The PDK used here is ASAP7 with modified .lib files: the timing, capacitance and power values were changed, while the .lef, .gds and wire RC files are unchanged. All results below are for the modified .lib, and differ from what the original PDK gives.

## src/rtl/entry_controller.sv

```systemverilog
// entry_controller: keypad entry sequencer for the calculator input unit.
//
// Collects two BCD operands digit by digit under a movable cursor, latches
// the operator, launches the ALU with a start/done handshake and holds the
// result for display or chaining.
//
// Ports:
//   clk         system clock
//   reset       asynchronous reset, active-low
//   pre         raw key-press strobe (asynchronous to clk)
//   value       key code, stable while pre is high
//   clear       synchronous clear, active-high, highest priority
//   alu_done    one-cycle ALU completion pulse
//   alu_err     ALU error flag, valid with alu_done
//   alu_result  BCD result, valid with alu_done
//   operand_a   latched first operand
//   operand_b   latched second operand
//   op          operator: 00 add, 01 sub, 10 mul
//   start       one-cycle ALU launch pulse
//   busy        high while waiting on the ALU
//   cursor      current digit position, 0 = most significant
//   disp        entry/result buffer, digit i at [4*(DIGITS-1-i)+:4]
//   err         result error indicator
//
// state   | meaning
// --------+-----------------------------------------------
// ENTER_A | editing the first operand
// ENTER_B | editing the second operand, operator latched
// CALC    | ALU launched, waiting for alu_done; keys dropped
// RESULT  | result displayed; digit restarts, operator chains

module entry_controller #(
    parameter int DIGITS = 6,
    parameter int CW     = 3
) (
    input  logic                clk,
    input  logic                reset,
    input  logic                pre,
    input  logic [3:0]          value,
    input  logic                clear,
    input  logic                alu_done,
    input  logic                alu_err,
    input  logic [4*DIGITS-1:0] alu_result,
    output logic [4*DIGITS-1:0] operand_a,
    output logic [4*DIGITS-1:0] operand_b,
    output logic [1:0]          op,
    output logic                start,
    output logic                busy,
    output logic [CW-1:0]       cursor,
    output logic [4*DIGITS-1:0] disp,
    output logic                err
);

    typedef enum logic [1:0] {
        ENTER_A = 2'd0,
        ENTER_B = 2'd1,
        CALC    = 2'd2,
        RESULT  = 2'd3
    } state_t;

    localparam logic [CW-1:0] CUR_MAX = CW'(DIGITS - 1);

    state_t state_q, state_d;

    // Two-flop synchronizer; a press is the first cycle s0 is seen high.
    logic s0, s1, press;

    always_ff @(posedge clk or negedge reset) begin
        if (!reset) begin
            s0 <= 1'b0;
            s1 <= 1'b0;
        end else begin
            s0 <= pre;
            s1 <= s0;
        end
    end

    assign press = s0 & ~s1;

    logic k_digit, k_oper, k_left, k_right, k_equal;

    always_comb begin
        k_digit = press && (value <= 4'd9);
        k_oper  = press && (value >= 4'd10) && (value <= 4'd12);
        k_left  = press && (value == 4'd13);
        k_equal = press && (value == 4'd14);
        k_right = press && (value == 4'd15);
    end

    // Buffer with the key written at the cursor, and saturating cursor moves.
    logic [4*DIGITS-1:0] digit_wr;
    logic [CW-1:0]       cur_inc, cur_dec;
    logic [1:0]          key_op;

    always_comb begin
        digit_wr = disp;
        for (int i = 0; i < DIGITS; i++) begin
            if (cursor == CW'(i)) begin
                digit_wr[4*(DIGITS-1-i) +: 4] = value;
            end
        end
        cur_inc = (cursor == CUR_MAX)  ? cursor : cursor + CW'(1);
        cur_dec = (cursor == '0)       ? cursor : cursor - CW'(1);
        key_op  = 2'(value - 4'd10);
    end

    always_ff @(posedge clk or negedge reset) begin
        if (!reset) begin
            state_q <= ENTER_A;
        end else begin
            state_q <= state_d;
        end
    end

    always_comb begin
        state_d = state_q;
        if (clear) begin
            state_d = ENTER_A;
        end else begin
            case (state_q)
                ENTER_A: if (k_oper)   state_d = ENTER_B;
                ENTER_B: if (k_equal)  state_d = CALC;
                CALC:    if (alu_done) state_d = RESULT;
                RESULT: begin
                    if (k_digit)     state_d = ENTER_A;
                    else if (k_oper) state_d = ENTER_B;
                end
                default: state_d = ENTER_A;
            endcase
        end
    end

    logic [4*DIGITS-1:0] disp_d, operand_a_d, operand_b_d;
    logic [CW-1:0]       cursor_d;
    logic [1:0]          op_d;
    logic                err_d, start_d;

    always_comb begin
        disp_d      = disp;
        cursor_d    = cursor;
        operand_a_d = operand_a;
        operand_b_d = operand_b;
        op_d        = op;
        err_d       = err;
        start_d     = 1'b0;
        if (clear) begin
            disp_d      = '0;
            cursor_d    = '0;
            operand_a_d = '0;
            operand_b_d = '0;
            op_d        = 2'b00;
            err_d       = 1'b0;
        end else begin
            case (state_q)
                ENTER_A, ENTER_B: begin
                    if (k_digit) begin
                        disp_d   = digit_wr;
                        cursor_d = cur_inc;
                    end else if (k_left) begin
                        cursor_d = cur_dec;
                    end else if (k_right) begin
                        cursor_d = cur_inc;
                    end else if (k_oper) begin
                        op_d = key_op;
                        // In ENTER_B an operator only replaces the pending op.
                        if (state_q == ENTER_A) begin
                            operand_a_d = disp;
                            disp_d      = '0;
                            cursor_d    = '0;
                        end
                    end else if (k_equal && (state_q == ENTER_B)) begin
                        operand_b_d = disp;
                        start_d     = 1'b1;
                    end
                end
                CALC: begin
                    if (alu_done) begin
                        disp_d   = alu_result;
                        err_d    = alu_err;
                        cursor_d = '0;
                    end
                end
                RESULT: begin
                    if (k_digit) begin
                        disp_d                     = '0;
                        disp_d[4*DIGITS-1 -: 4]    = value;
                        cursor_d                   = CW'(1);
                        err_d                      = 1'b0;
                    end else if (k_oper) begin
                        // Chain the displayed result in as the first operand.
                        operand_a_d = disp;
                        op_d        = key_op;
                        disp_d      = '0;
                        cursor_d    = '0;
                        err_d       = 1'b0;
                    end
                end
                default: ;
            endcase
        end
    end

    always_ff @(posedge clk or negedge reset) begin
        if (!reset) begin
            disp      <= '0;
            cursor    <= '0;
            operand_a <= '0;
            operand_b <= '0;
            op        <= 2'b00;
            err       <= 1'b0;
            start     <= 1'b0;
            busy      <= 1'b0;
        end else begin
            disp      <= disp_d;
            cursor    <= cursor_d;
            operand_a <= operand_a_d;
            operand_b <= operand_b_d;
            op        <= op_d;
            err       <= err_d;
            start     <= start_d;
            busy      <= (state_d == CALC);
        end
    end

endmodule

```

## config.mk

```make
export PLATFORM = asap7
export DESIGN_NAME = entry_controller
export DESIGN_NICKNAME = d
export VERILOG_FILES = /design/src/rtl/entry_controller.sv
export SDC_FILE = /design/constraint.sdc
export NUM_CORES = 1
export LEC_CHECK = 0
export ABC_AREA = 1
export BUFFER_PORTS_ARGS = -buffer_cell BUFx2_ASAP7_75t_R
export CELL_PAD_IN_SITES_DETAIL_PLACEMENT = 0
export CELL_PAD_IN_SITES_GLOBAL_PLACEMENT = 2
export CORE_UTILIZATION = 39
export CORNER = TC
export DETAILED_ROUTE_END_ITERATION = 8
export GPL_ROUTABILITY_DRIVEN = 0
export PLACE_DENSITY = 0.95
export SLEW_MARGIN = 40
export SYNTH_ARGS = -nofsm -noshare
export SYNTH_HDL_FRONTEND = slang
export SYNTH_SLANG_ARGS = --single-unit
export TC_NLDM_LIB_FILES = /design/modified/asap7sc7p5t_AO_RVT_TT_nldm_211120.lib /design/modified/asap7sc7p5t_INVBUF_RVT_TT_nldm_220122.lib /design/modified/asap7sc7p5t_OA_RVT_TT_nldm_211120.lib /design/modified/asap7sc7p5t_SIMPLE_RVT_TT_nldm_211120.lib /design/modified/asap7sc7p5t_SEQ_RVT_TT_nldm_220123.lib
```

## constraint.sdc

```tcl
# times in ps, capacitances in fF
create_clock -name clk -period 795 [get_ports clk]
set_input_delay 198.75 -clock clk [delete_from_list [all_inputs] [get_ports clk]]
set_output_delay 198.75 -clock clk [all_outputs]
set_load 2 [all_outputs]
```

## asap7_excerpts/config.mk

```make
# From asap7/config.mk (excerpt)
# The design's config.mk overrides what is set with ?=.
export DONT_USE_CELLS          = *x1p*_ASAP7* *xp*_ASAP7*
export DONT_USE_CELLS          += SDF* ICG*
export MIN_ROUTING_LAYER       ?= M2
export MIN_CLK_ROUTING_LAYER   ?= M4
export MAX_ROUTING_LAYER       ?= M7
```

## asap7_excerpts/tech.lef

```lef
# From asap7/lef/asap7_tech_1x_201209.lef (excerpt)
LAYER M2
  TYPE ROUTING ;
  DIRECTION HORIZONTAL ;
  WIDTH 0.018 ;
  PITCH 0.045 0.036 ;
END M2
LAYER M3
  TYPE ROUTING ;
  DIRECTION VERTICAL ;
  PITCH 0.036 ;
  WIDTH 0.018 ;
END M3
LAYER M4
  TYPE ROUTING ;
  DIRECTION HORIZONTAL ;
  PITCH 0.048 ;
  WIDTH 0.024 ;
END M4
LAYER M5
  TYPE ROUTING ;
  DIRECTION VERTICAL ;
  PITCH 0.048 ;
  WIDTH 0.024 ;
END M5
LAYER M6
  TYPE ROUTING ;
  DIRECTION HORIZONTAL ;
  PITCH 0.064 ;
  WIDTH 0.032 ;
END M6
LAYER M7
  TYPE ROUTING ;
  DIRECTION VERTICAL ;
  PITCH 0.064 ;
  WIDTH 0.032 ;
  TYPE ROUTING ;
  DIRECTION VERTICAL ;
END M7
# From asap7/lef/asap7sc7p5t_28_R_1x_220121a.lef (excerpt)
SITE asap7sc7p5t
  CLASS CORE ;
  SIZE 0.054 BY 0.270 ;
END asap7sc7p5t
```

## asap7_excerpts/setRC.tcl

```tcl
# From asap7/setRC.tcl (excerpt)
# Resistance in kohm and capacitance in fF, per um of wire. Final timing uses extracted values instead.
set_layer_rc -layer M2 -resistance 4.62311E-02 -capacitance 1.84542E-01
set_layer_rc -layer M3 -resistance 3.63251E-02 -capacitance 1.53955E-01
set_layer_rc -layer M4 -resistance 2.03083E-02 -capacitance 1.89434E-01
set_layer_rc -layer M5 -resistance 1.93005E-02 -capacitance 1.71593E-01
set_layer_rc -layer M6 -resistance 1.18619E-02 -capacitance 1.76146E-01
set_layer_rc -layer M7 -resistance 1.25311E-02 -capacitance 1.47030E-01
set_wire_rc -signal -resistance 3.23151E-02 -capacitance 1.73323E-01
set_wire_rc -clock -resistance 5.13971E-02 -capacitance 1.44549E-01
```

## asap7_excerpts/modified/cells.lib

```liberty
/* modified .lib: these are not the original PDK's values */
/* Excerpt of the modified library that the flow read. It holds, for a selection of cell families,
   the type with the most total area after synthesis (run 1). It also covers part of the worst setup
   path after layout (run 1). Some of that path's arcs have their delay table, with only the index
   points near the path's slews and loads. Of an arc's conditions, only those that set its delay on
   the path are kept. The other tables are samples, cut to their first index points. All files have
   the units and conditions of the first. Other cells, attributes and tables are omitted. */
/* /design/modified/asap7sc7p5t_AO_RVT_TT_nldm_211120.lib (modified) */
library (asap7sc7p5t_AO_RVT_TT_nldm_211120) {
  delay_model : table_lookup;
  capacitive_load_unit (1,ff);
  leakage_power_unit : "1pW";
  time_unit : "1ps";
  voltage_unit : "1V";
  nom_voltage : 0.7;
  lu_table_template (delay_template_7x7_x1) {
    variable_1 : input_net_transition;
    variable_2 : total_output_net_capacitance;
  }
  cell (AOI21x1_ASAP7_75t_R) {
    area : 0.11664;
    leakage_power () {
      value : 58.4011;
    }
    pin (Y) {
      direction : output;
      function : "(!A1 * !B) + (!A2 * !B)";
      timing () {
        related_pin : "B";
        timing_sense : negative_unate;
        timing_type : combinational;
        when : "(A1 * !A2)";
        cell_rise (delay_template_7x7_x1) {
          index_1 ("5, 10, 20");
          index_2 ("0.36, 0.72");
          values ( \
            "10.4744, 12.2286", \
            "12.2626, 13.9874", \
            "15.5617, 17.7079" \
          );
        }
      }
    }
    pin (A1) {
      direction : input;
      capacitance : 1.15702;
      rise_capacitance : 1.14278;
      fall_capacitance : 1.15702;
    }
    pin (A2) {
      direction : input;
      capacitance : 1.00182;
      rise_capacitance : 1.00182;
      fall_capacitance : 1.00096;
    }
    pin (B) {
      direction : input;
      capacitance : 1.17974;
      rise_capacitance : 1.17974;
      fall_capacitance : 1.1777;
    }
  }
}
/* /design/modified/asap7sc7p5t_INVBUF_RVT_TT_nldm_220122.lib (modified) */
library (asap7sc7p5t_INVBUF_RVT_TT_nldm_211120) {
  lu_table_template (delay_template_7x7_x1) {
    variable_1 : input_net_transition;
    variable_2 : total_output_net_capacitance;
  }
  power_lut_template (power_template_7x7_x1) {
    variable_1 : input_transition_time;
    variable_2 : total_output_net_capacitance;
  }
  cell (BUFx2_ASAP7_75t_R) {
    area : 0.0729;
    leakage_power () {
      value : 81.8556;
    }
    pin (Y) {
      direction : output;
      function : "A";
      timing () {
        related_pin : "A";
        timing_sense : positive_unate;
        timing_type : combinational;
        cell_rise (delay_template_7x7_x1) {
          index_1 ("5, 10");
          index_2 ("5.76, 11.52, 23.04");
          values ( \
            "20.1715, 28.9696, 46.3394", \
            "21.5695, 30.3152, 47.6658" \
          );
        }
      }
    }
    pin (A) {
      direction : input;
      capacitance : 0.715934;
      rise_capacitance : 0.715934;
      fall_capacitance : 0.715868;
    }
  }
  cell (INVx1_ASAP7_75t_R) {
    area : 0.04374;
    leakage_power () {
      value : 22.5099;
    }
    pin (Y) {
      direction : output;
      function : "!A";
      timing () {
        related_pin : "A";
        timing_sense : negative_unate;
        timing_type : combinational;
        cell_fall (delay_template_7x7_x1) {
          index_1 ("80, 160, 320");
          index_2 ("11.52, 23.04");
          values ( \
            "70.0773, 108.313", \
            "94.8931, 138.526", \
            "128.418, 187.901" \
          );
        }
      }
      internal_power () {
        related_pin : "A";
        rise_power (power_template_7x7_x1) {
          index_1 ("5, 10, 20");
          index_2 ("0.72, 1.44");
          values ( \
            "0.166559, 0.170917", \
            "0.159245, 0.163356", \
            "0.15668, 0.159279" \
          );
        }
      }
    }
    pin (A) {
      direction : input;
      capacitance : 0.768711;
      rise_capacitance : 0.768711;
      fall_capacitance : 0.768362;
    }
  }
}
/* /design/modified/asap7sc7p5t_OA_RVT_TT_nldm_211120.lib (modified) */
library (asap7sc7p5t_OA_RVT_TT_nldm_211120) {
  lu_table_template (delay_template_7x7_x1) {
    variable_1 : input_net_transition;
    variable_2 : total_output_net_capacitance;
  }
  cell (OAI21x1_ASAP7_75t_R) {
    area : 0.11664;
    leakage_power () {
      value : 78.4476;
    }
    pin (Y) {
      direction : output;
      function : "(!A1 * !A2) + (!B)";
      timing () {
        related_pin : "A1";
        timing_sense : negative_unate;
        timing_type : combinational;
        cell_rise (delay_template_7x7_x1) {
          index_1 ("5, 10");
          index_2 ("0.72, 1.44, 2.88");
          values ( \
            "13.9477, 17.7949, 25.4302", \
            "15.9956, 19.8815, 27.565" \
          );
        }
      }
    }
    pin (A1) {
      direction : input;
      capacitance : 1.00116;
      rise_capacitance : 1.00116;
      fall_capacitance : 0.987345;
    }
    pin (A2) {
      direction : input;
      capacitance : 0.857247;
      rise_capacitance : 0.857247;
      fall_capacitance : 0.85718;
    }
    pin (B) {
      direction : input;
      capacitance : 1.12562;
      rise_capacitance : 1.1237;
      fall_capacitance : 1.12562;
    }
  }
}
/* /design/modified/asap7sc7p5t_SIMPLE_RVT_TT_nldm_211120.lib (modified) */
library (asap7sc7p5t_SIMPLE_RVT_TT_nldm_211120) {
  lu_table_template (delay_template_7x7_x1) {
    variable_1 : input_net_transition;
    variable_2 : total_output_net_capacitance;
  }
  power_lut_template (power_template_7x7_x1) {
    variable_1 : input_transition_time;
    variable_2 : total_output_net_capacitance;
  }
  cell (AND3x1_ASAP7_75t_R) {
    area : 0.08748;
    leakage_power () {
      value : 80.608;
    }
    pin (Y) {
      direction : output;
      function : "(A * B * C)";
    }
    pin (A) {
      direction : input;
      capacitance : 0.55437;
      rise_capacitance : 0.553756;
      fall_capacitance : 0.55437;
    }
    pin (B) {
      direction : input;
      capacitance : 0.519834;
      rise_capacitance : 0.519834;
      fall_capacitance : 0.508635;
    }
    pin (C) {
      direction : input;
      capacitance : 0.519153;
      rise_capacitance : 0.519153;
      fall_capacitance : 0.50692;
    }
  }
  cell (AND3x4_ASAP7_75t_R) {
    area : 0.20412;
    pin (Y) {
      direction : output;
      function : "(A * B * C)";
      timing () {
        related_pin : "B";
        timing_sense : positive_unate;
        timing_type : combinational;
        cell_fall (delay_template_7x7_x1) {
          index_1 ("40, 80, 160");
          index_2 ("2.88, 5.76");
          values ( \
            "28.2387, 30.7965", \
            "37.0041, 39.7098", \
            "49.3045, 52.366" \
          );
        }
      }
    }
    pin (A) {
      direction : input;
      capacitance : 0.935216;
      rise_capacitance : 0.933885;
      fall_capacitance : 0.935216;
    }
    pin (B) {
      direction : input;
      capacitance : 0.895672;
      rise_capacitance : 0.895672;
      fall_capacitance : 0.86139;
    }
    pin (C) {
      direction : input;
      capacitance : 0.925704;
      rise_capacitance : 0.925704;
      fall_capacitance : 0.890425;
    }
  }
  cell (NAND2x1_ASAP7_75t_R) {
    area : 0.08748;
    leakage_power () {
      value : 40.1436;
    }
    pin (Y) {
      direction : output;
      function : "(!A) + (!B)";
      timing () {
        related_pin : "A";
        timing_sense : negative_unate;
        timing_type : combinational;
        cell_rise (delay_template_7x7_x1) {
          index_1 ("5, 10, 20");
          index_2 ("0.72, 1.44");
          values ( \
            "11.5186, 14.8088", \
            "13.4227, 16.8209", \
            "17.4833, 20.8175" \
          );
        }
      }
    }
    pin (A) {
      direction : input;
      capacitance : 1.12881;
      rise_capacitance : 1.12881;
      fall_capacitance : 1.08753;
    }
    pin (B) {
      direction : input;
      capacitance : 1.12898;
      rise_capacitance : 1.12728;
      fall_capacitance : 1.12898;
    }
  }
  cell (NOR2x1_ASAP7_75t_R) {
    area : 0.08748;
    leakage_power () {
      value : 63.1884;
    }
    pin (Y) {
      direction : output;
      function : "(!A * !B)";
      internal_power () {
        related_pin : "B";
        rise_power (power_template_7x7_x1) {
          index_1 ("5, 10");
          index_2 ("0.72, 1.44");
          values ( \
            "0.2258, 0.230225", \
            "0.218641, 0.225451" \
          );
        }
      }
    }
    pin (A) {
      direction : input;
      capacitance : 1.21165;
      rise_capacitance : 1.16613;
      fall_capacitance : 1.21165;
    }
    pin (B) {
      direction : input;
      capacitance : 1.23079;
      rise_capacitance : 1.23079;
      fall_capacitance : 1.2278;
    }
  }
  cell (NOR2x2_ASAP7_75t_R) {
    area : 0.1458;
    pin (Y) {
      direction : output;
      function : "(!A * !B)";
      timing () {
        related_pin : "B";
        timing_sense : negative_unate;
        timing_type : combinational;
        cell_rise (delay_template_7x7_x1) {
          index_1 ("10, 20, 40");
          index_2 ("11.52, 23.04");
          values ( \
            "23.9446, 42.0348", \
            "26.5259, 44.5012", \
            "31.71, 49.7446" \
          );
        }
      }
    }
    pin (A) {
      direction : input;
      capacitance : 2.33626;
      rise_capacitance : 2.25379;
      fall_capacitance : 2.33626;
    }
    pin (B) {
      direction : input;
      capacitance : 2.4815;
      rise_capacitance : 2.4815;
      fall_capacitance : 2.47266;
    }
  }
  cell (OR2x2_ASAP7_75t_R) {
    area : 0.08748;
    leakage_power () {
      value : 117.145;
    }
    pin (Y) {
      direction : output;
      function : "(A) + (B)";
      timing () {
        related_pin : "A";
        timing_sense : positive_unate;
        timing_type : combinational;
        cell_rise (delay_template_7x7_x1) {
          index_1 ("5, 10");
          index_2 ("1.44, 2.88, 5.76");
          values ( \
            "18.6901, 22.0981, 28.1946", \
            "20.4722, 23.8963, 29.9956" \
          );
        }
      }
    }
    pin (A) {
      direction : input;
      capacitance : 0.456045;
      rise_capacitance : 0.445912;
      fall_capacitance : 0.456045;
    }
    pin (B) {
      direction : input;
      capacitance : 0.468688;
      rise_capacitance : 0.468688;
      fall_capacitance : 0.467603;
    }
  }
  cell (TIEHIx1_ASAP7_75t_R) {
    area : 0.04374;
    leakage_power () {
      value : 0.534868;
    }
    pin (H) {
      direction : output;
      function : "1";
    }
  }
  cell (XOR2x2_ASAP7_75t_R) {
    area : 0.16038;
    leakage_power () {
      value : 193.829;
    }
    pin (Y) {
      direction : output;
      function : "(A * !B) + (!A * B)";
      timing () {
        related_pin : "A";
        timing_sense : positive_unate;
        timing_type : combinational;
        when : "!B";
        cell_rise (delay_template_7x7_x1) {
          index_1 ("5, 10");
          index_2 ("1.44, 2.88");
          values ( \
            "16.3501, 19.123", \
            "17.2063, 19.9773" \
          );
        }
      }
    }
    pin (A) {
      direction : input;
      capacitance : 0.911629;
      rise_capacitance : 0.830756;
      fall_capacitance : 0.911629;
    }
    pin (B) {
      direction : input;
      capacitance : 0.962311;
      rise_capacitance : 0.962311;
      fall_capacitance : 0.954694;
    }
  }
}
/* /design/modified/asap7sc7p5t_SEQ_RVT_TT_nldm_220123.lib (modified) */
library (asap7sc7p5t_SEQ_RVT_TT_nldm_220123) {
  lu_table_template (delay_template_7x7) {
    variable_1 : input_net_transition;
    variable_2 : total_output_net_capacitance;
  }
  power_lut_template (passive_power_template_7x1) {
    variable_1 : input_transition_time;
  }
  cell (DFFASRHQNx1_ASAP7_75t_R) {
    area : 0.37908;
    leakage_power () {
      value : 152.934;
    }
    pin (QN) {
      direction : output;
      function : "IQN";
      timing () {
        related_pin : "CLK";
        timing_sense : non_unate;
        timing_type : rising_edge;
        cell_rise (delay_template_7x7) {
          index_1 ("5, 10");
          index_2 ("0.72, 1.44, 2.88");
          values ( \
            "50.2603, 55.3431, 63.7016", \
            "51.9505, 57.0317, 65.3958" \
          );
        }
      }
    }
    pin (CLK) {
      direction : input;
      capacitance : 0.499931;
      rise_capacitance : 0.499931;
      fall_capacitance : 0.497984;
      internal_power () {
        when : "(!D * !RESETN * !SETN * !QN)";
        rise_power (passive_power_template_7x1) {
          index_1 ("5, 10, 20");
          values ( \
            "0.323087, 0.319571, 0.313666" \
          );
        }
      }
    }
    pin (D) {
      direction : input;
      capacitance : 0.606613;
      rise_capacitance : 0.606613;
      fall_capacitance : 0.603455;
    }
    pin (RESETN) {
      direction : input;
      capacitance : 0.798973;
      rise_capacitance : 0.798973;
      fall_capacitance : 0.79631;
    }
    pin (SETN) {
      direction : input;
      capacitance : 1.16581;
      rise_capacitance : 1.16342;
      fall_capacitance : 1.16581;
    }
    ff (IQN,IQNN) {
      clear : "!SETN";
      clocked_on : "CLK";
      next_state : "!D";
      preset : "!RESETN";
    }
  }
}
```

The following results are with the modified .lib, not the original.
# --- Word-level counts from Yosys, hierarchy flattened ---
# Index checks and enable logic that the tools add are counted.
classes:
  addsub: 3
  n_lt_le_gt_ge: 3
  eq_ne: 38
  mux: 69
  bitwise: 2
  n_reduce_logical: 25
op_table:
  columns: ["operator", "n"]
  rows:
  - ["24-bit two-way mux", 24]
  - ["24-bit case mux with 3 select lines", 1]
  - ["24-bit case mux with 2 select lines", 1]
  - ["4-bit inequality test, second input constant", 11]
  - ["7-bit AND reduction", 6]
  - ["3-bit two-way mux", 11]
  - ["4-bit two-way mux", 6]
  - ["3-bit inequality test, second input constant", 8]
  - ["2-bit two-way mux", 11]
  - ["4-bit equality test, second input constant", 3]
  - ["6-bit inequality test, second input constant", 2]
  - ["1-bit two-way mux", 11]
  - ["5-bit AND reduction", 2]
  - ["3-bit case mux with 3 select lines", 1]
  - ["4-bit less-or-equal comparator, second input constant", 2]
  - ["2-bit inequality test, second input constant", 4]
  - ["2-bit case mux with 4 select lines", 1]
  - ["8-bit AND reduction", 1]
  - ["1-bit logical AND", 7]
  - ["2-bit equality test, second input constant", 3]
  - ["3-bit by 2-bit equality test with 1-bit output, second input constant", 2]
  - ["3-bit equality test, second input constant", 2]
  - ["6-bit AND reduction", 1]
  - ["3-bit nonzero test", 2]
  - ["other kinds (16)", 17]
totals:
  register_bits: 84
  out_inout_bits: 80

# --- Longest topological paths before layout ---
# Gate-level depths: netlist (run 1).
logic_depth:
  depth_word: 11
  mapped_depth: 11
  depth_no_buf: 10

# --- Worst setup path before layout (run 1) ---
# OpenSTA, ideal clock, no wires.
synth_timing:
  path_type: "input-to-reg"
  startpoint: "in clear"
  endpoint: "reg disp[20]"
  setup_ps: 18.6
  arrival_ps: 380.5
  setup_slack_ps: 395.9
  path_stages: 9
  path_cell_list: "BUFx2 -> NOR2x1 -> OAI21x1 -> NOR2x2 -> NOR2x1 -> AND3x1 -> BUFx3 -> NOR2x1 -> NOR2x2"
synth_between:
  elab_chain_cells: 2
synth_lines:
  columns: ["element", "line", "rtl"]
  rows:
  - ["from (decl)", "40", "input logic clear,"]
  - ["4-bit inequality test (no source line) or 3-bit inequality test (tied branches)", null, null]
  - ["7-bit AND reduction (no source line)", null, null]
  - ["to (signal assigned)", "214", "disp <= disp_d;"]
  - ["to (decl)", "50", "output logic [4*DIGITS-1:0] disp,"]
# Several ways; a longest one is shown, not always the timed one.
# A chain may end at the register's enable or synchronous reset.

# --- Worst setup path after layout (run 1) ---
layout_timing:
  startpoint: "in clear"
  endpoint: "reg operand_a[9]"
layout_between:
  elab_chain_cells: 2
layout_lines:
  columns: ["element", "line", "rtl"]
  rows:
  - ["3-bit inequality test (no source line) or 3-bit nonzero test (tied branches)", null, null]
  - ["8-bit AND reduction (no source line)", null, null]
  - ["to (signal assigned)", "216", "operand_a <= operand_a_d;"]
  - ["to (decl)", "44", "output logic [4*DIGITS-1:0] operand_a,"]
# Several ways; a longest one is shown, not always the timed one.

# --- The excerpt's cells in the synthesized netlist (run 1) ---
synth_cells_by_type:
  columns: ["cell", "n", "area_um2"]
  rows:
  - ["DFFASRHQNx1", 84, 31.843]
  - ["NOR2x1", 107, 9.360]
  - ["INVx1", 138, 6.036]
  - ["AND3x1", 53, 4.636]
  - ["AOI21x1", 35, 4.082]
  - ["NOR2x2", 27, 3.937]
  - ["BUFx2", 17, 1.239]
  - ["OAI21x1", 6, 0.700]
  - ["NAND2x1", 6, 0.525]
  - ["XOR2x2", 2, 0.321]
  - ["AND3x4", 1, 0.204]
  - ["OR2x2", 2, 0.175]
  - ["TIEHIx1", 1, 0.044]
  - ["other types (17)", 100, 12.233]
  - ["total", 579, 75.335]

# --- Slew, load and delay along the final worst setup path (run 1) ---
# With extracted wires. A load is pins plus wire; the timer also models wire resistance, so a delay can differ from the table's value at that load.
layout_launch:
  path_type: "input-to-reg"
  input_arrival_ps: 198.8
layout_path_arcs:
  columns: ["cell", "arc", "edge_in_out", "input_wire_delay_ps", "in_slew_ps", "fanout", "output_load_fF", "arc_delay_ps", "t_out_ps"]
  rows:
  - ["BUFx2", "A->Y", "rise->rise", 0.1, 0.4, 16, 22.07, 40.2, 239.0]
  - ["INVx1", "A->Y", "rise->fall", 1.3, 83.6, 23, 15.66, 83.6, 324.0]
  - ["AND3x4", "B->Y", "fall->fall", 1.1, 126.0, 1, 2.56, 43.7, 368.8]
  - ["NOR2x2", "B->Y", "fall->rise", 0.2, 11.1, 10, 11.70, 22.2, 391.2]
  - ["BUFx12", "A->Y", "rise->rise", 4.4, 49.6, 22, 22.33, 30.0, 425.6]
  - ["BUFx12", "A->Y", "rise->rise", 7.8, 32.1, 18, 22.88, 26.6, 460.0]
  - ["NOR2x1", "B->Y", "rise->fall", 6.1, 28.2, 1, 1.42, 13.3, 479.4]
  - ["AOI21x1", "B->Y", "fall->rise", 0.2, 15.2, 1, 0.68, 15.7, 495.3]
layout_capture:
  arrival_ps: 495.3
  t_required_ps: 826.6
  setup_slack_ps: 331.3

The following results are with the modified .lib, not the original.
==> impl_metrics.ini, run 1 <==
[synth]
netlist_area_um2 = 75.34
postSynth.asyncResetShare_pct = 100.0
synth_commonest_cells = 138 x INVx1, 107 x NOR2x1, 84 x DFFASRHQNx1, 53 x AND3x1, 35 x AOI21x1
yosysSeqAreaShare_pct = 42.27
ys_types = 30
ys_ff_latch = 84
yosys_warnings = 1
syn_inst = 579
synth.most_common_cell = INVx1
ys_dominant_reg_cell = DFFASRHQNx1
synth_top_area_cell = DFFASRHQNx1
synth_top_area_share_pct = 42.27
ys_top_cells_by_area = DFFASRHQNx1 42%, NOR2x1 12%, INVx1 8.0%
syn_area_per_cell_um2 = 0.1301

[clock_tree]
clock_latency_ps = 51
clockBufferDepth = 2
cts-root-buf = BUFx4
clkTransAtPathRegs_ps = 20
clock-sinks = 84
post-cts-setup-buffer-count = 0
ctsResizeCount = 0
cts_buffers = 9
hold_buffers = 0
cts_tree = built
htreeDepth = 3

[floorplan]
die_w_um = 15.90
start_util_pct = 39.58
num_rows = 51
core_um2 = 190.4
die-area_um2 = 252.7
io-pin-count = 114
fp.dieH_um = 15.90

[status]
status = finished clean

[global_route]
grt_use_total_pct = 8.077
grt_max_degree = 68
grt_pass1_wl_um = 2567
grt_pass1_vias = 5044
grt-ovfl-total = 0

[setup_path]
critPathSlowestCell = INVx1
cp.required_ps = 827
end_kind = register
crit_path_frequent_cell = BUFx12
cpPeakStageDelay_ps = 84
cp_num_buf_inv = 4
critPathLaunchType = input port
path_max_fanout = 23
path_class = input port to register
worst_path_dominant_cell_family = buffers and inverters
path_cells = BUFx2 -> INVx1 -> AND3x4 -> NOR2x2 -> BUFx12 -> BUFx12 -> NOR2x1 -> AOI21x1
cp.arrival_ps = 495

[timing]
rsz0062_at_grt = no
worst_pin_slew_ps = 169.3
slew_viol_final = 0
fin_crit_ps = 463.7
hold_viol = 0
fin_crit_sh_pct = 58.33
finalWorstSetupSlack_ps = 331.3
tns_ps = 0
max_clock_freq_mhz = 2157
relSlewSlack_pct = 47.08
finalSetupViolCount = 0
clock_skew_ps = 3.546

[power_and_ir_drop]
leakage_nw = 37.96
power_density_mw_per_mm2 = 3641
irDropWorstVdd_uv = 1001

[placed_design]
io_buffer_count = 113
pre_cts_slack_ps = 283.9
dp_hpwl_um = 1253
placed_area_um2 = 88.35
placed_cells = 854

[detailed_routing]
wl_per_cell_um = 1.855
vias = 5232
drt-pass1-iter-count = 4
ant_nets = 0
remaining_drc_errors = 0
routed_wl_um = 1614
viasPerCell = 6.014
drtIter0Drc = 104

[cells_and_area]
fillers = 1037
final_area_um2 = 90.00
final_layout_size_suffix_gt1_share_pct = 28.52
nets = 797
area_delta_synth_final_pct = 19.47
fin_util_pct = 47.28
fin_cells = 870
diodes = 0

[job]
max-cap-violations = 0

[hold_path]
min_path_type = register to register
-- path summary, 6_finish.rpt --
check	depth (start not counted)	end	startpoint	slack (ps)
setup reg to reg	8	disp[21]	state_q[1]	455
hold reg to reg	1	s1	s0	63
setup / recovery	8	operand_a[9]	clear	331
hold / removal	1	s1	s0	63
max in group asynchronous	2	disp[5]	reset	531
min in group asynchronous	1	operand_b[3]	reset	148
-- logic make-up (layout without fill, tap and decap cells) --
logic type      after synthesis  in the layout  share of synthesized area [%]
other cells                   1             84                        0.05806
compound gates               70             70                          11.67
buf+inv                     179            285                          13.18
flops                        84             84                          42.27
simple gates                243            243                          32.40
xor+xnor                      2              2                         0.4258
-- routing by layer --
layer / global-route usage (%) / wire [um] / up-vias
M3: 15.82 / 777 / 265
M7: 0 / 0 / -
M5: 2.600 / 70 / 2
M6: 0 / 0 / 0
M2: 18.90 / 638 / 2836
M4: 2.266 / 128 / 80
M1: - / - / 2049
-- power by group --
| part | switching (W) | total [W] | internal [W] |
|---|---|---|---|
| clock network | 0.0000470 | 0.0000922 | 0.0000451 |
| registers | 0.00000745 | 0.000127 | 0.000120 |
| logic | 0.0000638 | 0.000108 | 0.0000444 |
| total | 0.000118 | 0.000328 | 0.000209 |
-- registers in the layout (all words and copies together) (netlist names) --
signal     count
disp          24
operand_a     24
operand_b     24
cursor         3
op             2
state_q        2
busy           1
err            1
s0             1
s1             1
start          1
-- per-stage QoR --
step | hold slack (ps) | power, W
floorplan | 62.62 | 0.0002101
global placement | 63.15 | 0.0002355
detailed placement | 63.53 | 0.0002393
CTS | 62.74 | 0.0003309
global route | 64.95 | 0.0003393
finish | 62.51 | 0.0003277
-- layout by cell type, fill, tap and decap left out, types with 2 or more instances in the layout --
| cell type | count |
|---|---|
| BUFx3 | 4 |
| AO21x1 | 3 |
| INVx1 | 138 |
| INVx5 | 2 |
| AND3x1 | 53 |
| OR2x2 | 2 |
| NAND2x1 | 6 |
| INVx3 | 2 |
| BUFx8 | 2 |
| BUFx6f | 5 |
| BUFx4 | 9 |
| OR3x1 | 2 |
| AND4x2 | 24 |
| NOR2x1 | 107 |
| XOR2x2 | 2 |
| DFFASRHQNx1 | 84 |
| NOR2x2 | 27 |
| AOI22x1 | 25 |
| BUFx12 | 2 |
| OAI21x1 | 6 |
| INVx2 | 5 |
| AOI21x1 | 35 |
| AND2x2 | 12 |
| BUFx2 | 115 |
| TIEHIx1 | 84 |
| NOR3x1 | 6 |
-- area by class of cell --
type	count	area, um2	share of cell area, %
multi-input cells	315	33.52	37.24
tie cells	84	3.674	4.082
inverters	144	6.444	7.160
repair buffers	125	9.900	11.00
clock buffers	13	1.414	1.571
clock inverters	3	0.2333	0.2592
well taps	102	2.974	3.305
flip-flops and latches	84	31.84	35.38
Power figures use the tool's default switching activity.
==> inputs of run 2 (changes only) <==
--- a/config.mk
+++ b/config.mk
@@ -5,15 +5,15 @@
 export SDC_FILE = /design/constraint.sdc
 export NUM_CORES = 1
 export LEC_CHECK = 0
-export ABC_AREA = 1
+export ABC_AREA = 0
 export BUFFER_PORTS_ARGS = -buffer_cell BUFx2_ASAP7_75t_R
 export CELL_PAD_IN_SITES_DETAIL_PLACEMENT = 0
 export CELL_PAD_IN_SITES_GLOBAL_PLACEMENT = 2
-export CORE_UTILIZATION = 39
+export CORE_UTILIZATION = 33
 export CORNER = TC
 export DETAILED_ROUTE_END_ITERATION = 8
 export GPL_ROUTABILITY_DRIVEN = 0
-export PLACE_DENSITY = 0.95
+export PLACE_DENSITY = 0.88
 export SLEW_MARGIN = 40
 export SYNTH_ARGS = -nofsm -noshare
 export SYNTH_HDL_FRONTEND = slang
==> constraint.sdc (replaced) <==
# times in ps, capacitances in fF
create_clock -name clk -period 410 [get_ports clk]
set_input_delay 102.5 -clock clk [delete_from_list [all_inputs] [get_ports clk]]
set_output_delay 102.5 -clock clk [all_outputs]
set_load 2 [all_outputs]
The following results are with the modified .lib, not the original.
==> impl_metrics.ini, run 2 <==
[synth]
ys_top_cells_by_area = DFFASRHQNx1 49%, INVx1 6.0%, NAND2x1 5.6%
synth_top_area_cell = DFFASRHQNx1
syn_inst = 457
synth.most_common_cell = INVx1
ys_types = 32
syn_area_per_cell_um2 = 0.1429
netlist_area_um2 = 65.29
yosysSeqAreaShare_pct = 48.77
synth_top_area_share_pct = 48.77
postSynth.asyncResetShare_pct = 100.0
ys_ff_latch = 84
yosys_warnings = 1
synth_commonest_cells = 90 x INVx1, 84 x DFFASRHQNx1, 49 x BUFx2, 42 x NAND2x1, 29 x OA211x2
ys_dominant_reg_cell = DFFASRHQNx1

[status]
status = finished clean

[global_route]
grt_use_total_pct = 7.354
grt-ovfl-total = 0
grt_pass1_wl_um = 2379
grt_max_degree = 60
grt_pass1_vias = 4432

[power_and_ir_drop]
p_switching_w = 0.0001750
intPower_w = 0.0003419
power_frac_seq_pct = 42.9
p_comb_share_pct = 22.6
clockPowerShare_pct = 34.5
power_density_mw_per_mm2 = 6526
power_w = 0.0005170
swShare_pct = 33.85
leakage_nw = 30.40
irDropWorstVdd_uv = 2200

[clock_tree]
cts_tree = built
clock_latency_ps = 51
htreeDepth = 3
post-cts-setup-buffer-count = 0
cts_buffers = 9
cts-root-buf = BUFx4
hold_buffers = 0
clkTransAtPathRegs_ps = 22
ctsResizeCount = 0
clockBufferDepth = 2
clock-sinks = 84

[setup_path]
cp_num_buf_inv = 2
cp.arrival_ps = 388
cp.required_ps = 442
crit_path_frequent_cell = NAND2x1
critPathLaunchType = register
crit_start = s1
r2r_start = s1
path_class = register to register
path_cells = INVx1 -> OR5x1 -> NAND2x1 -> AOI211x1 -> BUFx10 -> NAND2x1 -> OA211x2
end_kind = register
critPathSlowestCell = DFFASRHQNx1
worst_path_dominant_cell_family = simple AND/OR/NAND/NOR gates
cpPeakStageDelay_ps = 80
path_max_fanout = 48

[detailed_routing]
remaining_drc_errors = 0
viasPerCell = 6.616
wl_per_cell_um = 2.133
drtIter0Drc = 90
drt-pass1-iter-count = 4
routed_wl_um = 1561
ant_nets = 0
vias = 4843

[cells_and_area]
final_cell_mix = 113 x BUFx2, 90 x INVx1, 84 x DFFASRHQNx1, 84 x TIEHIx1, 42 x NAND2x1
final_layout_size_suffix_gt1_share_pct = 34.13
area_delta_synth_final_pct = 21.33
reg_top3 = disp: 24 flops, operand_a: 24 flops, operand_b: 24 flops
final_common_cell = BUFx2
diodes = 0
nets = 659
final_area_um2 = 79.21
fin_cells = 732

[timing]
relSlewSlack_pct = 66.99
fin_crit_sh_pct = 86.90
hold_viol = 0
slew_viol_final = 0
fin_crit_ps = 356.3
tns_ps = 0
rsz0062_at_grt = no
clock_skew_ps = 4.070
worst_pin_slew_ps = 105.6
finalSetupViolCount = 0
max_clock_freq_mhz = 2807

[hold_path]
hold_start = pre
min_path_type = input port to register

[job]
max-cap-violations = 0

[floorplan]
start_util_pct = 33.90
fp.dieH_um = 16.07
core_um2 = 192.6
num_rows = 51
die_w_um = 16.07
io-pin-count = 114
die-area_um2 = 258.1

[placed_design]
dp_hpwl_um = 1194
io_buffer_count = 113
placed_area_um2 = 77.55
placed_cells = 716
## run 2: cell count changes in the layout (fill, tap and decap cells not counted), moves of 29 or more
cell / change
INVx1: -48
NAND2x1: +36
NOR2x1: -104
AND3x1: -44
OA211x2: +29
## run 2: path summary, 6_finish.rpt
| check | slack, ps | end | depth (start not counted) |
|---|---|---|---|
| setup / recovery | 54 | operand_a[11] | 7 |
| hold / removal | 47 | s0 | 1 |
| setup reg to reg | 54 | operand_a[11] | 7 |
| hold reg to reg | 61 | operand_b[12] | 1 |
| max in group asynchronous | 262 | operand_b[18] | 2 |
| min in group asynchronous | 60 | operand_b[8] | 1 |
## run 2: through the flow
stage / hold WS (ps) / setup slack [ps] / utilization [%]
2_1_floorplan: 59.34 / 50.96 / -
3_3_place_gp: 61.71 / 11.24 / 40.27
3_5_place_dp: 61.60 / 8.082 / 40.27
4_1_cts: 44.60 / 64.00 / 41.13
5_1_grt: 42.29 / 50.64 / 41.13
6_report: 46.71 / 53.73 / 41.13
## run 2: layout make-up
class / instances / area, um2
clock buffer: 11 / 1.268
clock inverter: 5 / 0.3937
fill: 1011 / 113.4
inverter: 91 / 3.995
multi-input combinational: 225 / 25.17
sequential: 84 / 31.84
tap: 102 / 2.974
tie: 84 / 3.674
timing repair buffer: 130 / 9.900
## run 2: power by group through the flow
| stage | sequential [W] | combinational, W | clock (W) |
|---|---|---|---|
| after floorplan | 0.000223 | 0.0000813 | 0 |
| after global placement | 0.000227 | 0.000117 | 0 |
| after detailed placement | 0.000227 | 0.000117 | 0 |
| after CTS | 0.000222 | 0.000117 | 0.000181 |
| after global routing | 0.000223 | 0.000123 | 0.000187 |
| final | 0.000222 | 0.000117 | 0.000178 |
## run 2: logic make-up after synthesis
kind of cell,share of synthesized area (%)
buf+inv,12.62
xor+xnor,0.2456
compound gates,25.99
other cells,0.06699
flops,48.77
simple gates,12.30
## run 2: per-layer routing
metal / global-route usage, % / vias up / routed length [um]
M4: 2.425 / 102 / 137
M7: 0 / - / 0
M6: 0 / 0 / 0
M2: 15.28 / 2650 / 552
M5: 3.611 / 0 / 101
M3: 14.77 / 313 / 771
M1: - / 1778 / -
## run 2: worst reg2reg max path, delay by kind of cell (launching register included)
family,cells,stage delay [ps]
AO/OA/AOI/OAI,2,71
buffers and inverters,2,54
AND/OR/NAND/NOR,3,132
flip-flops,1,80
==> inputs of run 3 (changes only) <==
--- a/config.mk
+++ b/config.mk
@@ -13,7 +13,7 @@
 export CORNER = TC
 export DETAILED_ROUTE_END_ITERATION = 8
 export GPL_ROUTABILITY_DRIVEN = 0
-export PLACE_DENSITY = 0.88
+export PLACE_DENSITY_LB_ADDON = 0.1
 export SLEW_MARGIN = 40
 export SYNTH_ARGS = -nofsm -noshare
 export SYNTH_HDL_FRONTEND = slang
The following results are with the modified .lib, not the original.
==> impl_metrics.ini, run 3 (same netlist as run 2, synthesis figures left out) <==
[timing]
tns_ps = 0
finalSetupViolCount = 0
rsz0062_at_grt = no
relSlewSlack_pct = 48.76
worst_pin_slew_ps = 164.0
slew_viol_final = 0
hold_viol = 0
fin_crit_sh_pct = 89.03
fin_crit_ps = 365.0
clock_skew_ps = 4.023
max_clock_freq_mhz = 2740

[setup_path]
r2r_start = s1
ff2ff_setup_slack_ps = 45
r2r-end = operand_a[10]
cp.required_ps = 443
endpoint = operand_a[10]
path_max_fanout = 48
critPathLaunchType = register
cp.arrival_ps = 398
path_class = register to register
end_kind = register
crit_start = s1
worstRegToRegCells = 7

[cells_and_area]
final_cell_mix = 115 x BUFx2, 90 x INVx1, 84 x DFFASRHQNx1, 84 x TIEHIx1, 42 x NAND2x1
fin_util_pct = 41.13
reg_top3 = disp: 24 flops, operand_a: 24 flops, operand_b: 24 flops
area_delta_synth_final_pct = 21.33
final_layout_size_suffix_gt1_share_pct = 34.23
diodes = 0
final_area_um2 = 79.21
final_common_cell = BUFx2
nets = 660

[placed_design]
dp_hpwl_um = 1209
placed_area_um2 = 77.58
io_buffer_count = 113

[global_route]
grt_pass1_wl_um = 2545
grt_pass1_vias = 4535
grt_use_total_pct = 7.821
grt_use_m4_pct = 2.410
grt.busiest_layer = M2
m3_usage_pct = 15.54
grt-ovfl-total = 0
grt_max_degree = 49
gr-usage-m2_pct = 17.81

[power_and_ir_drop]
swShare_pct = 33.32
p_comb_share_pct = 22.6
power_density_mw_per_mm2 = 6532
clockPowerShare_pct = 34.5
intPower_w = 0.0003450
power_frac_seq_pct = 42.9
p_switching_w = 0.0001724
leakage_nw = 30.38
irDropWorstVdd_uv = 2066

[detailed_routing]
remaining_drc_errors = 0
drtIter0Drc = 135
viasPerCell = 6.602
vias = 4839
wl_per_cell_um = 2.236
drt-pass1-iter-count = 4
routed_wl_um = 1639
ant_nets = 0

[clock_tree]
clockBufferDepth = 2
clkTransAtPathRegs_ps = 22
hold_buffers = 0
clock_latency_ps = 52
cts_tree = built
post-cts-setup-buffer-count = 0
htreeDepth = 3
clock-sinks = 84
cts_buffers = 9
cts-root-buf = BUFx4
ctsResizeCount = 0

[floorplan]
die_w_um = 16.07
num_rows = 51
start_util_pct = 33.90
die-area_um2 = 258.1
fp.dieH_um = 16.07
io-pin-count = 114
core_um2 = 192.6

[status]
status = finished clean

[job]
max-cap-violations = 0

[hold_path]
min_path_type = input port to register
## run 3: cell types whose count changed in the layout (fill, tap and decap cells not counted)
cell and delta:
BUFx2 +2, BUFx10 -1, BUFx3 +1, BUFx6f +1
INVx3 -1, INVx5 -1
## run 3: power by group through the flow
stage	clock, W	sequential (W)	combinational [W]
6_report	0.000179	0.000222	0.000117
5_1_grt	0.000190	0.000223	0.000124
4_1_cts	0.000182	0.000222	0.000118
3_5_place_dp	0	0.000228	0.000118
3_3_place_gp	0	0.000228	0.000117
2_1_floorplan	0	0.000223	0.0000813
## run 3: worst min path at each step
stage,end,from,cells after the start
4_1_cts,s0,pre,1
5_1_grt,s0,pre,1
2_1_floorplan,operand_b[0],operand_b[0],1
6_report,s0,pre,1
3_3_place_gp,operand_b[8],operand_b[8],1
3_5_place_dp,operand_b[6],operand_b[6],1
## run 3: metal layers
metal / vias up / routed length, um / share of wire (%)
M1: 1780 / - / -
M2: 2707 / 661 / 40
M3: 277 / 783 / 48
M4: 75 / 129 / 7.9
M5: 0 / 64 / 3.9
M6: 0 / 0 / 0
M7: - / 0 / 0
## run 3: metrics by stage
step | cells | setup slack, ps | hold slack [ps] | total power, W
6_report | 733 | 44.99 | 45.95 | 0.0005174
5_1_grt | 733 | 37.00 | 41.73 | 0.0005368
4_1_cts | 733 | 57.19 | 44.49 | 0.0005223
3_5_place_dp | 717 | 11.34 | 61.42 | 0.0003453
3_3_place_gp | 717 | 20.16 | 61.75 | 0.0003450
2_1_floorplan | 540 | 50.96 | 59.34 | 0.0003044
## run 3: layout make-up
type | instances | area (um2)
Fill cell | 1052 | 113.4
Sequential cell | 84 | 31.84
Multi-Input combinational cell | 225 | 25.17
Timing Repair Buffer | 131 | 9.929
Inverter | 91 | 3.995
Tie cell | 84 | 3.674
Tap cell | 102 | 2.974
Clock buffer | 13 | 1.414
Clock inverter | 3 | 0.2187
## run 3: critical path, stage by stage (launching register included)
cell and delay (ps):
DFFASRHQNx1 81, INVx1 24, OR5x1 59, NAND2x1 19
AOI211x1 35, BUFx6f 28, NAND2x1 28, OA211x2 41
